$ cat config.mk
export PLATFORM = ihp-sg13g2
export DESIGN_NAME = enb_burst_gen
export DESIGN_NICKNAME = d
export VERILOG_FILES = /design/src/rtl/enb_burst_gen.sv
export SDC_FILE = /design/constraint.sdc
export NUM_CORES = 1
export LEC_CHECK = 0
export BUFFER_PORTS_ARGS = -buffer_cell sg13g2_buf_2
export CAP_MARGIN = 20
export CORE_MARGIN = 18
export CORE_UTILIZATION = 40
export CTS_CLUSTER_SIZE = 4
export DETAILED_ROUTE_END_ITERATION = 10
export REMOVE_ABC_BUFFERS = 1
export SYNTH_ARGS = -nofsm -noshare
export SYNTH_HDL_FRONTEND = slang
export SYNTH_SLANG_ARGS = --single-unit
$ cat constraint.sdc
create_clock -name clk -period 2.8 [get_ports clk]
set_clock_uncertainty 0.15 [all_clocks]
set_input_delay 0.42 -clock clk [delete_from_list [all_inputs] [get_ports clk]]
set_output_delay 0.42 -clock clk [all_outputs]
set_load 0.1 [all_outputs]
$ cat src/rtl/enb_burst_gen.sv
// Programmable, registered enable-burst source for the clock enabler.
// Optional abort input is compiled in when ENB_ABORT_EN is defined.
module enb_burst_gen #(
  parameter int CNT_W = 8,
  parameter int NB_W  = 4
) (
  input  logic             clk,
  input  logic             reset,
  input  logic             start,
  input  logic [CNT_W-1:0] burst_len,
  input  logic [CNT_W-1:0] gap_len,
  input  logic [NB_W-1:0]  num_bursts,
`ifdef ENB_ABORT_EN
  input  logic             abort,
`endif
  output logic             enb,
  output logic             busy,
  output logic             done,
  output logic [NB_W-1:0]  bursts_done
);

  typedef enum logic [1:0] {IDLE = 2'd0, ON = 2'd1, OFF = 2'd2, DONE = 2'd3} state_t;

  state_t           state_r, state_nxt_s;
  logic [CNT_W-1:0] cnt_r, cnt_nxt_s;
  logic [CNT_W-1:0] bl_r, gl_r;
  logic [NB_W-1:0]  nb_r, bd_nxt_s;
  logic             enb_nxt_s, busy_nxt_s, done_nxt_s;
  logic             load_s, burst_end_s, last_burst_s, abort_hit_s;

`ifdef ENB_ABORT_EN
  assign abort_hit_s = abort && ((state_r == ON) || (state_r == OFF));
`else
  assign abort_hit_s = 1'b0;
`endif

  assign load_s       = (state_r == IDLE) && start;
  assign last_burst_s = ((bursts_done + {{(NB_W-1){1'b0}}, 1'b1}) == nb_r);

  // State, latched configuration, counter and registered outputs
  always_ff @(posedge clk) begin
    if (reset) begin
      state_r     <= IDLE;
      cnt_r       <= {CNT_W{1'b0}};
      bl_r        <= {CNT_W{1'b0}};
      gl_r        <= {CNT_W{1'b0}};
      nb_r        <= {NB_W{1'b0}};
      enb         <= 1'b0;
      busy        <= 1'b0;
      done        <= 1'b0;
      bursts_done <= {NB_W{1'b0}};
    end else begin
      state_r     <= state_nxt_s;
      cnt_r       <= cnt_nxt_s;
      enb         <= enb_nxt_s;
      busy        <= busy_nxt_s;
      done        <= done_nxt_s;
      bursts_done <= bd_nxt_s;
      if (load_s) begin
        bl_r <= burst_len;
        gl_r <= gap_len;
        nb_r <= num_bursts;
      end else begin
        bl_r <= bl_r;
        gl_r <= gl_r;
        nb_r <= nb_r;
      end
    end
  end

  // Next-state decode; abort takes priority over burst/gap completion
  always_comb begin
    state_nxt_s = state_r;
    burst_end_s = 1'b0;
    case (state_r)
      IDLE: begin
        if (start) begin
          if ((burst_len != {CNT_W{1'b0}}) && (num_bursts != {NB_W{1'b0}})) state_nxt_s = ON;
          else state_nxt_s = DONE;
        end else begin
          state_nxt_s = IDLE;
        end
      end
      ON: begin
        if (abort_hit_s) begin
          state_nxt_s = DONE;
        end else if (cnt_r == bl_r) begin
          burst_end_s = 1'b1;
          if (last_burst_s) state_nxt_s = DONE;
          else if (gl_r == {CNT_W{1'b0}}) state_nxt_s = ON;
          else state_nxt_s = OFF;
        end else begin
          state_nxt_s = ON;
        end
      end
      OFF: begin
        if (abort_hit_s) state_nxt_s = DONE;
        else if (cnt_r == gl_r) state_nxt_s = ON;
        else state_nxt_s = OFF;
      end
      DONE:    state_nxt_s = IDLE;
      default: state_nxt_s = IDLE;
    endcase
  end

  // Next values of the registered outputs and cycle counter
  always_comb begin
    enb_nxt_s  = (state_nxt_s == ON);
    busy_nxt_s = (state_nxt_s == ON) || (state_nxt_s == OFF);
    done_nxt_s = (state_nxt_s == DONE);

    if (load_s) bd_nxt_s = {NB_W{1'b0}};
    else if (burst_end_s && (bursts_done != nb_r)) bd_nxt_s = bursts_done + {{(NB_W-1){1'b0}}, 1'b1};
    else bd_nxt_s = bursts_done;

    // Counter restarts at 1 on entry to ON/OFF and on each back-to-back burst
    if (!busy_nxt_s) cnt_nxt_s = {CNT_W{1'b0}};
    else if ((state_nxt_s != state_r) || burst_end_s) cnt_nxt_s = {{(CNT_W-1){1'b0}}, 1'b1};
    else cnt_nxt_s = cnt_r + {{(CNT_W-1){1'b0}}, 1'b1};
  end

endmodule

# After elaboration in Yosys (flattened, before gate mapping)
# Index checks and enable logic that the tools add are counted.
# Widths: inputs -> output; s select.
# totals
regBits	37
in_bits	23
out_inout_bits	7
word_cells	46
# op_classes
add_sub_neg	2
eq_ne	11
n_mux	10
bitwise	1
reduce_logical	12
# ops
op	count
$eq 8x8->1	2
$mux 2	6
$add 8x1->8 const B	1
$eq 2x2->1 const B	4
$logic_not 8->1	1
$pmux 2 s4	1
$reduce_bool 8->1	1
$add 4x1->4 const B	1
$eq 2x1->1 const B	2
$eq 4x4->1	1
$ne 4x4->1	1
$reduce_bool 4->1	1
$reduce_or 2->1	2
$logic_and 1x1->1	3
$mux 1	3
$reduce_or 3->1	1
$logic_not 2->1	1
$logic_or 1x1->1	2
$ne 2x2->1	1
$not 1->1	1

# Depth between registers and ports, before layout
# Gate-level depths: netlist of the first run.
# depth
depth_word	9
depth_mapped	8

# Least setup slack after synthesis of the first run
# No wires, ideal clock.
# synth_timing
kind	register -> register
start	register bursts_done[2]
end	register cnt_r[1]
setup_time_ns	0.138
t_arrival_ns	1.607
t_required_ns	2.512
setup_slack_ns	0.905
stages_incl_launch_ff	9
path_buffers	1
period_less_slack_ns	1.895
cell_sequence	dfrbpq_1 -> xor2_1 -> mux2_1 -> a21oi_2 -> o21ai_1 -> a22oi_1 -> mux2_1 -> buf_8 -> nor4_2
# synth_between
elab_chain_len	9
elab_cells_between_ends	12
cone_classes	add/sub (1); eq/ne (4); mux (3); bitwise (1); reduce/logical (3)
# synth_rtl
item	line	source
from (decl)	19	output logic [NB_W-1:0] bursts_done
from (signal assigned)	51	bursts_done <= {NB_W{1'b0}};
from (signal assigned)	58	bursts_done <= bd_nxt_s;
$add 4x1->4 (*)	38	assign last_burst_s = ((bursts_done + {{(NB_W-1){1'b0}}, 1'b1}) == nb_r);
$eq 4x4->1 (*)	38	
$mux 2 (*)	89	if (last_burst_s) state_nxt_s = DONE;
$mux 2 (*)	87	end else if (cnt_r == bl_r) begin
$pmux 2 s4 (*)	75	case (state_r)
$eq 2x1->1 or $eq 2x2->1 (tied branches)	109	busy_nxt_s = (state_nxt_s == ON) || (state_nxt_s == OFF);
$logic_or 1x1->1	109	
$not 1->1 (no source line)	n/a	
$reduce_or 3->1 (no source line) (*)	n/a	
to (signal assigned)	44	cnt_r <= {CNT_W{1'b0}};
to (signal assigned)	54	cnt_r <= cnt_nxt_s;
to (decl)	25	logic [CNT_W-1:0] cnt_r, cnt_nxt_s;
# Every way passes the cells marked *; elsewhere a longest branch is shown, timed or not.
# A chain may end at the register's enable or synchronous reset.

# Worst setup path after layout of the first run
# layout_timing
start	register cnt_r[1]
end	register cnt_r[6]
# layout_between
elab_chain_len	7
elab_cells_between_ends	15
cone_classes	add/sub (1); eq/ne (5); mux (5); bitwise (1); reduce/logical (3)
# layout_rtl
item	line
$eq 8x8->1 (on tied branches)	98, 87
$mux 2 (on tied branches)	98, 87
$pmux 2 s4	75
$eq 2x1->1 or $eq 2x2->1 (tied branches)	109
$logic_or 1x1->1	109
$not 1->1 (no source line)	n/a
$reduce_or 3->1 (no source line)	n/a
# Several ways; a longest one is shown, not always the timed one.

==> out/metrics.cfg, run 1 <==
[run_status]
status = finished clean

[placed_design]
hpwl_um = 5030
routabilityCongestion = 0.501
place.detailed.instances = 284
io_buffers = 29

[route]
vias = 1612
dr.first_iter.drc_count = 68
drcViolationCount = 0
dr.pass1.iters = 4
wl_per_cell_um = 21.2
ant_nets = 0
wl_um = 6260
viasPerCell = 5.45

[job]
cap_violations = 0

[hold_path]
min_from = bl_r[1]
hp-class = flip-flop to flip-flop
hold_depth = 2
holdPathEnd = bl_r[1]

[clock_network]
cts_resized = 0
clkLatencyLatePin_ns = 0.23
cts.sinks = 37
postCtsSetupRepairBufs = 0
cts_made_buffers = 9
hold_buffers = 0
root_buffer = buf_4
cts_tree = built
clk_pin_slew_ns = 0.04
ctsLongestPathBuffers = 2
htreeDepth = 3

[setup_path]
end_kind = flip-flop
r2r_end = cnt_r[6]
cp_cell_sequence = xnor2_1, nand4_1, nor4_1, o21ai_1, a22oi_1, mux2_1, buf_1, nor4_2
cp_num_buf_inv = 1
worst-setup-path-type = flip-flop to flip-flop
r2r_start = cnt_r[1]
cp_top_family = simple AND/OR/NAND/NOR gates
worstPathMaxFanout = 6
critPathArrivalTime_ns = 1.78
worst_setup_path_start_kind = flip-flop
r2r_slack_ns = 0.95
cp_slowest_cell = mux2_1
r2r_cells = 8
cp_data_required_time_ns = 2.73
cpPeakStageDelay_ns = 0.26

[yosys]
synthCells = 217
yosysUniqueCellTypes = 26
ys_seq_area_share_pct = 49.3
synth_seq_cells = 37
yosys_warnings = 1
synth_top_flop_cell = dfrbpq_1
synth.avg_cell_area_um2 = 17.0
syn_area_um2 = 3680

[sta]
finalHoldWorstSlack_ns = 0.162
drv_fanout = 0
setup_viol = 0
fin_crit_sh_pct = 66.0
slew_headroom_pct = 89.3
finalHoldViolCount = 0
grt_setup_unrepaired = false
slew_violations = 0
fin_crit_ns = 1.85
timing.fmax_ghz = 0.541
worst_pin_slew_ns = 0.268
finalSetupTns_ns = 0

[global_routing]
antenna_found_initial = 0
grt-ovfl-total = 0
grt_pass1_vias = 1785
grt_usage_pct = 5.47
grt_max_degree = 9
grt_first_pass_wirelength_um = 10400

[floorplan]
die_y_um = 132
rows = 25
core-area_um2 = 9030
die_area_um2 = 17400
die_width_um = 132
ios = 30
tapCellCount = 0
start_util_pct = 40.8

[power_and_ir_drop]
peakVddDrop_mv = 8.74
p_leak_nw = 306
power.density_nw_per_um2 = 284

[finish]
drive_gt1_share_pct = 17.2
instances_no_fill = 296
nFillCells = 542
mostFrequentLayoutCell = nand2_1
syn2layout_area_growth_pct = 18.2
n_antenna_cell = 0
final_cell_mix = nand2_1, dfrbpq_1, tiehi, buf_2, a21oi_1
fin_nets = 318

-- per-layer routing --
layer | global-route usage (%) | wire length, µm | share of wire (%)
Metal4 | 0 | 45 | 0.72
Metal2 | 13.8 | 3360 | 54
Metal3 | 8.70 | 2860 | 46
Metal5 | 0 | 0 | 0
-- tightest hold or removal path, cell delays in order (launching register included) --
cell and delay (ns):
dfrbpq_1 0.19, nand2_1 0.04, a21oi_1 0.05
-- cell families after synthesis --
| kind of cell | after synthesis | synth area share [%] |
|---|---|---|
| flip-flops | 37 | 49.3 |
| XOR/XNOR | 30 | 11.8 |
| other | 1 | 0.197 |
| AND/OR/NAND/NOR | 102 | 26.4 |
| multiplexers | 2 | 0.986 |
| buffers and inverters | 13 | 2.86 |
| AO/OA/AOI/OAI | 32 | 8.43 |
-- cell usage after synthesis, types with 2 or more instances --
master / count / area share, %
nand3_1: 5 / 1.2
nor2_1: 7 / 1.4
nor3_1: 7 / 1.7
inv_1: 3 / 0.44
xnor2_1: 13 / 5.1
o21ai_1: 2 / 0.49
nand4_1: 2 / 0.59
nor4_1: 7 / 2.1
buf_1: 9 / 1.8
a21oi_1: 25 / 6.2
or2_1: 2 / 0.49
dfrbpq_1: 37 / 49
nor4_2: 9 / 5.3
a21oi_2: 2 / 0.79
nor2b_1: 7 / 1.7
a21o_1: 2 / 0.69
and2_1: 5 / 1.2
mux2_1: 2 / 0.99
xor2_1: 17 / 6.7
nand2_1: 48 / 9.5
-- registers in the layout (all words and copies together), names as in the netlist --
signal,cells
bl_r,8
cnt_r,8
gl_r,8
bursts_done,4
nb_r,4
state_r,2
busy,1
done,1
enb,1
-- through the flow --
stage / utilization (%) / total power [mW] / instance area (µm²) / setup slack (ns)
after floorplan: - / 0.936 / 3850 / 0.870
after global placement: 46.6 / 0.996 / 4200 / 1.01
after detailed placement: 46.6 / 0.999 / 4200 / 0.970
after CTS: 48.2 / 1.25 / 4350 / 0.962
after global routing: 48.2 / 1.30 / 4350 / 0.832
final: 48.2 / 1.24 / 4350 / 0.952
-- cell type report --
| type | instances | area, µm² | area share (%) |
|---|---|---|---|
| Clock buffer | 9 | 131 | 3.00 |
| Clock inverter | 3 | 16.3 | 0.375 |
| Inverter | 3 | 16.3 | 0.375 |
| Multi-Input combinational cell | 166 | 1750 | 40.3 |
| Sequential cell | 37 | 1810 | 41.7 |
| Tie cell | 37 | 269 | 6.17 |
| Timing Repair Buffer | 41 | 350 | 8.05 |
-- where the power goes --
part / switching, mW / internal [mW]
Combinational: 0.132 / 0.0738
Clock: 0.124 / 0.121
Sequential: 0.0206 / 0.765
-- how the worst max path moves through the flow --
stage	from	end	slack, ns	cells past startpoint
5_1_grt	cnt_r[6]	cnt_r[1]	0.83	8
2_1_floorplan	bursts_done[2]	cnt_r[1]	0.87	7
3_3_place_gp	burst_len[4]	cnt_r[3]	1.01	9
4_1_cts	cnt_r[6]	cnt_r[6]	0.96	8
6_report	cnt_r[1]	cnt_r[6]	0.95	8
3_5_place_dp	burst_len[4]	cnt_r[6]	0.97	9
(Power assumes the default switching activity.)
==> run 2: changes to the inputs <==
==> constraint.sdc (replaced) <==
create_clock -name clk -period 1.5 [get_ports clk]
set_clock_uncertainty 0.15 [all_clocks]
set_input_delay 0.225 -clock clk [delete_from_list [all_inputs] [get_ports clk]]
set_output_delay 0.225 -clock clk [all_outputs]
set_load 0.1 [all_outputs]
==> run 2 against run 1 <==
  * The flow now finishes with violations (setup timing)
  * Maximum frequency grew 16%
  * Die area unchanged
  * Sequential power up 86%
  * Non-clock buffer count increased by 41
  * Sequential share of layout area down 3.1 points
  * Critical path type unchanged
==> out/metrics.cfg, run 2 (synthesized netlist as in run 1, its figures left out) <==
[floorplan]
core-area_um2 = 9030  ; unchanged
die_y_um = 132  ; unchanged
die_width_um = 132  ; unchanged
ios = 30  ; unchanged
tapCellCount = 0  ; unchanged
rows = 25  ; unchanged
die_area_um2 = 17400  ; unchanged
start_util_pct = 40.8  ; unchanged

[setup_path]
cp_data_required_time_ns = 1.45  ; -1.28 ns
cp_top_family = simple AND/OR/NAND/NOR gates
critPathArrivalTime_ns = 1.54  ; -0.24 ns
worstPathMaxFanout = 6  ; unchanged
cp_num_buf_inv = 3  ; +2
cpPeakStageDelay_ns = 0.20  ; -0.06 ns
worst_setup_path_start_kind = flip-flop
worst-setup-path-type = flip-flop to flip-flop
cp_slowest_cell = dfrbpq_2
cp_cell_sequence = xnor2_1, nand4_1, buf_2, nor3_2, and2_1, buf_1, a21o_1, mux2_2, buf_8, nor4_2
end_kind = flip-flop

[route]
viasPerCell = 5.12  ; -6.1%
drcViolationCount = 0  ; unchanged
vias = 1724  ; +6.9%
wl_per_cell_um = 19.8  ; -6.4%
dr.pass1.iters = 4  ; unchanged
wl_um = 6680  ; +6.6%
dr.first_iter.drc_count = 68  ; unchanged
ant_nets = 0  ; unchanged

[global_routing]
grt_usage_pct = 5.73  ; +0.26 points
grt_pass1_vias = 1891  ; +5.9%
antenna_found_initial = 0  ; unchanged
use_metal3_pct = 9.23  ; +0.53 points
grt-ovfl-total = 0  ; unchanged
grt_first_pass_wirelength_um = 11100  ; +6.4%
top_usage_layer = Metal2
grt_use_metal4_pct = 0  ; unchanged
use_metal2_pct = 14.3  ; +0.49 points
grt_max_degree = 9  ; unchanged

[power_and_ir_drop]
peakVddDrop_mv = 14.6  ; +68%
power.density_nw_per_um2 = 512  ; +80%
finalPower_mw = 2.43  ; +97%
p_leak_nw = 283  ; -7.5%

[sta]
finalHoldWorstSlack_ns = 0.0196  ; -0.143 ns
finalHoldViolCount = 0  ; unchanged
timing.fmax_ghz = 0.627  ; +16%
slew_violations = 0  ; unchanged
worst_pin_slew_ns = 0.216  ; -0.0521 ns
grt_setup_unrepaired = true
drv_fanout = 0  ; unchanged
fin_ws_ns = -0.0940  ; -1.05 ns
setup_viol = 12  ; +12
slew_headroom_pct = 91.4  ; +2.1 points
fin_crit_sh_pct = 106  ; +40 points
fin_crit_ns = 1.59  ; -0.254 ns

[placed_design]
hpwl_um = 5220  ; +3.8%
io_buffers = 29  ; unchanged
pre_cts_ws_ns = -0.113  ; -1.08 ns
routabilityCongestion = 0.499  ; -0.50%

[clock_network]
cts_made_buffers = 9  ; unchanged
cts.sinks = 37  ; unchanged
htreeDepth = 3  ; unchanged
root_buffer = buf_4
clk_pin_slew_ns = 0.04  ; about the same
cts_tree = built
clkLatencyLatePin_ns = 0.22  ; about the same
ctsLongestPathBuffers = 2  ; unchanged

[job]
cap_violations = 0  ; unchanged

[run_status]
violations = setup timing
status = complete, but fails checks

[finish]
mostFrequentLayoutCell = nand2_1
final_cell_mix = nand2_1, buf_1, tiehi, buf_2, dfrbpq_1
fin_nets = 359  ; +13%
n_antenna_cell = 0  ; unchanged
syn2layout_area_growth_pct = 28.9
top_regs = bl_r (8), cnt_r (8), gl_r (8)
drive_gt1_share_pct = 22.8  ; +5.6 points

[hold_path]
hp-class = input pin to flip-flop

[run 2: cell count changes in the layout (fill, tap and decap cells not counted), sizes merged]
cell	previous run	this run
buf	50	91
[run 2: path summary, 6_finish.rpt]
check / start / end / slack [ns] / cells past startpoint
worst max register to register: cnt_r[1] / cnt_r[5] / -0.09 / 10
worst min register to register: bl_r[3] / bl_r[3] / 0.17 / 2
worst min-delay path: gap_len[2] / gl_r[2] / 0.02 / 3
worst max-delay path: cnt_r[1] / cnt_r[5] / -0.09 / 10
[run 2: worst min-delay path, stage by stage]
cell	delay (ns)
buf_2	0.06
nand2_1	0.03
a21oi_1	0.05
[run 2: what timing repair did]
action | in CTS | in global routing
pin swaps | 20 | 5
setup buffers | 10 | 1
gates resized for setup | 15 | 9
setup endpoints to repair | 9 | 17
hold buffers | 0 | 0
[run 2: power breakdown]
| part | internal, mW | switching, mW | total, mW |
|---|---|---|---|
| sequential | 1.43 | 0.0323 | 1.46 |
| clock | 0.226 | 0.232 | 0.458 |
| combinational | 0.216 | 0.293 | 0.510 |
| total | 1.87 | 0.558 | 2.43 |
[run 2: per-stage QoR]
stage / cells / TNS, ns / util, % / instance area (µm²)
2_1_floorplan: 243 / -4.30 / - / 3850
3_3_place_gp: 317 / -0.420 / 49.3 / 4450
3_5_place_dp: 317 / -0.674 / 49.3 / 4450
4_1_cts: 337 / -0.110 / 52.1 / 4710
5_1_grt: 337 / -2.29 / 52.6 / 4740
6_report: 337 / -0.780 / 52.6 / 4740
[run 2: cell type report]
type	instances	area, µm²
clock buffer	9	131
fill	544	4280
multi-input combinational	166	1810
sequential	37	1830
clock inverter	3	16.3
timing repair buffer	82	677
inverter	3	16.3
tie	37	269
[run 2: per-layer routing]
layer | wire [µm] | part of all wire, % | up-vias
Metal1 | - | - | 968
Metal2 | 3620 | 54 | 738
Metal3 | 2950 | 44 | 18
Metal4 | 106 | 1.6 | 0
Metal5 | 0 | 0 | -
==> run 3: changes to the inputs <==
--- a/config.mk
+++ b/config.mk
@@ -9,9 +9,11 @@
 export CAP_MARGIN = 20
 export CORE_MARGIN = 18
 export CORE_UTILIZATION = 40
-export CTS_CLUSTER_SIZE = 4
+export CTS_CLUSTER_SIZE = 8
 export DETAILED_ROUTE_END_ITERATION = 10
+export PLACE_DENSITY = 0.72
 export REMOVE_ABC_BUFFERS = 1
+export SKIP_CTS_REPAIR_TIMING = 1
 export SYNTH_ARGS = -nofsm -noshare
 export SYNTH_HDL_FRONTEND = slang
 export SYNTH_SLANG_ARGS = --single-unit
==> run 3 against run 2 <==
  * The run still ends with setup timing unresolved
  * Highest routed layer unchanged
  * Utilization is 0.42 points higher
  * Worst setup slack gained 0.0088 ns
  * Total power is 0.79% lower
  * First-iteration DRC count grew 69%
  * Via count increased by 0.17%
  * Sequential power barely moved
  * Sequential share of layout area is 0.50 points lower
  * Flip-flop and latch count is the same
==> out/metrics.cfg, run 3 (synthesized netlist as in run 1, its figures left out) <==
[sta]
drv_fanout = 0  ; unchanged
timing.fmax_ghz = 0.631  ; +0.56%
grt_setup_unrepaired = true
slew_headroom_pct = 91.1  ; -0.27 points
setup_viol = 8  ; -4
fin_ws_ns = -0.0852  ; +0.00883 ns
slew_violations = 0  ; unchanged
finalHoldViolCount = 0  ; unchanged
finalHoldWorstSlack_ns = 0.0146  ; -0.00495 ns
fin_crit_sh_pct = 106  ; -0.59 points
finalSetupTns_ns = -0.509  ; +0.272 ns
fin_crit_ns = 1.59  ; -0.00883 ns
worst_pin_slew_ns = 0.222  ; +0.00686 ns

[clock_network]
cts_tree = built
clk_pin_slew_ns = 0.04  ; about the same
cts_made_buffers = 9  ; unchanged
ctsLongestPathBuffers = 2  ; unchanged
root_buffer = buf_4
clkLatencyLatePin_ns = 0.23  ; about the same
cts.sinks = 37  ; unchanged
htreeDepth = 3  ; unchanged

[finish]
nFillCells = 525  ; -3.5%
final_util_pct = 53.0  ; +0.42 points
design_area_um2 = 4780  ; +0.80%
syn2layout_area_growth_pct = 30.0
drive_gt1_share_pct = 20.5  ; -2.3 points
register_area_um2 = 1820  ; -0.50%
multi_input_area_um2 = 1790  ; -0.70%
n_antenna_cell = 0  ; unchanged
instances_no_fill = 336  ; -0.30%
final_cell_mix = nand2_1, buf_1, tiehi, buf_2, dfrbpq_1
top_regs = bl_r (8), cnt_r (8), gl_r (8)
fin_nets = 358  ; -0.28%
mostFrequentLayoutCell = nand2_1

[placed_design]
dpl_cell_area_um2 = 4450  ; about the same
place.detailed.instances = 314  ; -0.95%
io_buffers = 29  ; unchanged
pre_cts_ws_ns = -0.122  ; -0.00887 ns
routabilityCongestion = 0.501  ; +0.40%
hpwl_um = 5260  ; +0.74%

[global_routing]
antenna_found_initial = 0  ; unchanged
grt-ovfl-total = 0  ; unchanged
grt_first_pass_wirelength_um = 10500  ; -5.6%
top_usage_layer = Metal2
use_metal2_pct = 14.4  ; +0.11 points
grt_usage_pct = 5.51  ; -0.22 points
grt_pass1_vias = 1752  ; -7.4%
use_metal3_pct = 8.37  ; -0.85 points
grt_use_metal4_pct = 0  ; unchanged
grt_max_degree = 9  ; unchanged

[route]
vias = 1727  ; +0.17%
wl_um = 6750  ; +1.0%
dr.first_iter.drc_count = 115  ; +69%
viasPerCell = 5.14  ; +0.47%
drcViolationCount = 0  ; unchanged
ant_nets = 0  ; unchanged
wl_per_cell_um = 20.1  ; +1.3%
dr.pass1.iters = 4  ; unchanged

[power_and_ir_drop]
peakVddDrop_mv = 4.58  ; -69%
finalPower_mw = 2.41  ; -0.79%
power.density_nw_per_um2 = 504  ; -1.6%
p_leak_nw = 286  ; +0.82%

[job]
cap_violations = 0  ; unchanged

[floorplan]
die_area_um2 = 17400  ; unchanged
start_util_pct = 40.8  ; unchanged
rows = 25  ; unchanged
ios = 30  ; unchanged
core-area_um2 = 9030  ; unchanged
tapCellCount = 0  ; unchanged
die_y_um = 132  ; unchanged
die_width_um = 132  ; unchanged

[hold_path]
hold_depth = 3  ; unchanged
min_from = gap_len[2]
hp-class = input pin to flip-flop

[setup_path]
worst-setup-path-type = flip-flop to flip-flop
r2r_cells = 9  ; -1
r2r_start = cnt_r[6]
critPathArrivalTime_ns = 1.54  ; about the same
worst_setup_path_start_kind = flip-flop
cp_data_required_time_ns = 1.45  ; about the same
worstPathMaxFanout = 8  ; +2
critPathLaunch = cnt_r[6]
r2r_slack_ns = -0.09  ; about the same
end_kind = flip-flop

[run_status]
status = complete, but fails checks
violations = setup timing

run 3: changes by cell type in the layout (fill, tap and decap cells not counted), moves of 2 or more:
cell / change
buf_1: -7
buf_2: -2
dfrbpq_1: +5
dfrbpq_2: -5
dlygate4sd3_1: +7
run 3: cell type report:
type | instances | share of cell area, %
clock buffer | 9 | 2.73
clock inverter | 3 | 0.341
inverter | 3 | 0.341
multi-input combinational | 166 | 37.5
sequential | 37 | 38.1
tie | 37 | 5.61
timing repair buffer | 81 | 15.4
run 3: final timing paths:
path / endpoint
max: cnt_r[6]
min: gl_r[2]
max reg2reg: cnt_r[6]
min reg2reg: bl_r[3]
run 3: metal layers:
metal / vias to the layer above / share of wire [%] / routed length, µm
Metal1: 967 / - / -
Metal2: 734 / 57 / 3880
Metal3: 26 / 41 / 2760
Metal4: 0 / 1.7 / 114
Metal5: - / 0 / 0
run 3: worst max-delay path, stage by stage, from the launching register on:
cell	delay, ns
dfrbpq_2	0.19
buf_2	0.08
xor2_1	0.10
nor4_2	0.19
and2_1	0.15
a21o_1	0.11
a22oi_1	0.09
mux2_1	0.17
buf_8	0.10
nor4_2	0.12
run 3: power breakdown:
group	switching [mW]	internal (mW)
Clock	0.230	0.225
Combinational	0.285	0.205
Sequential	0.0360	1.43
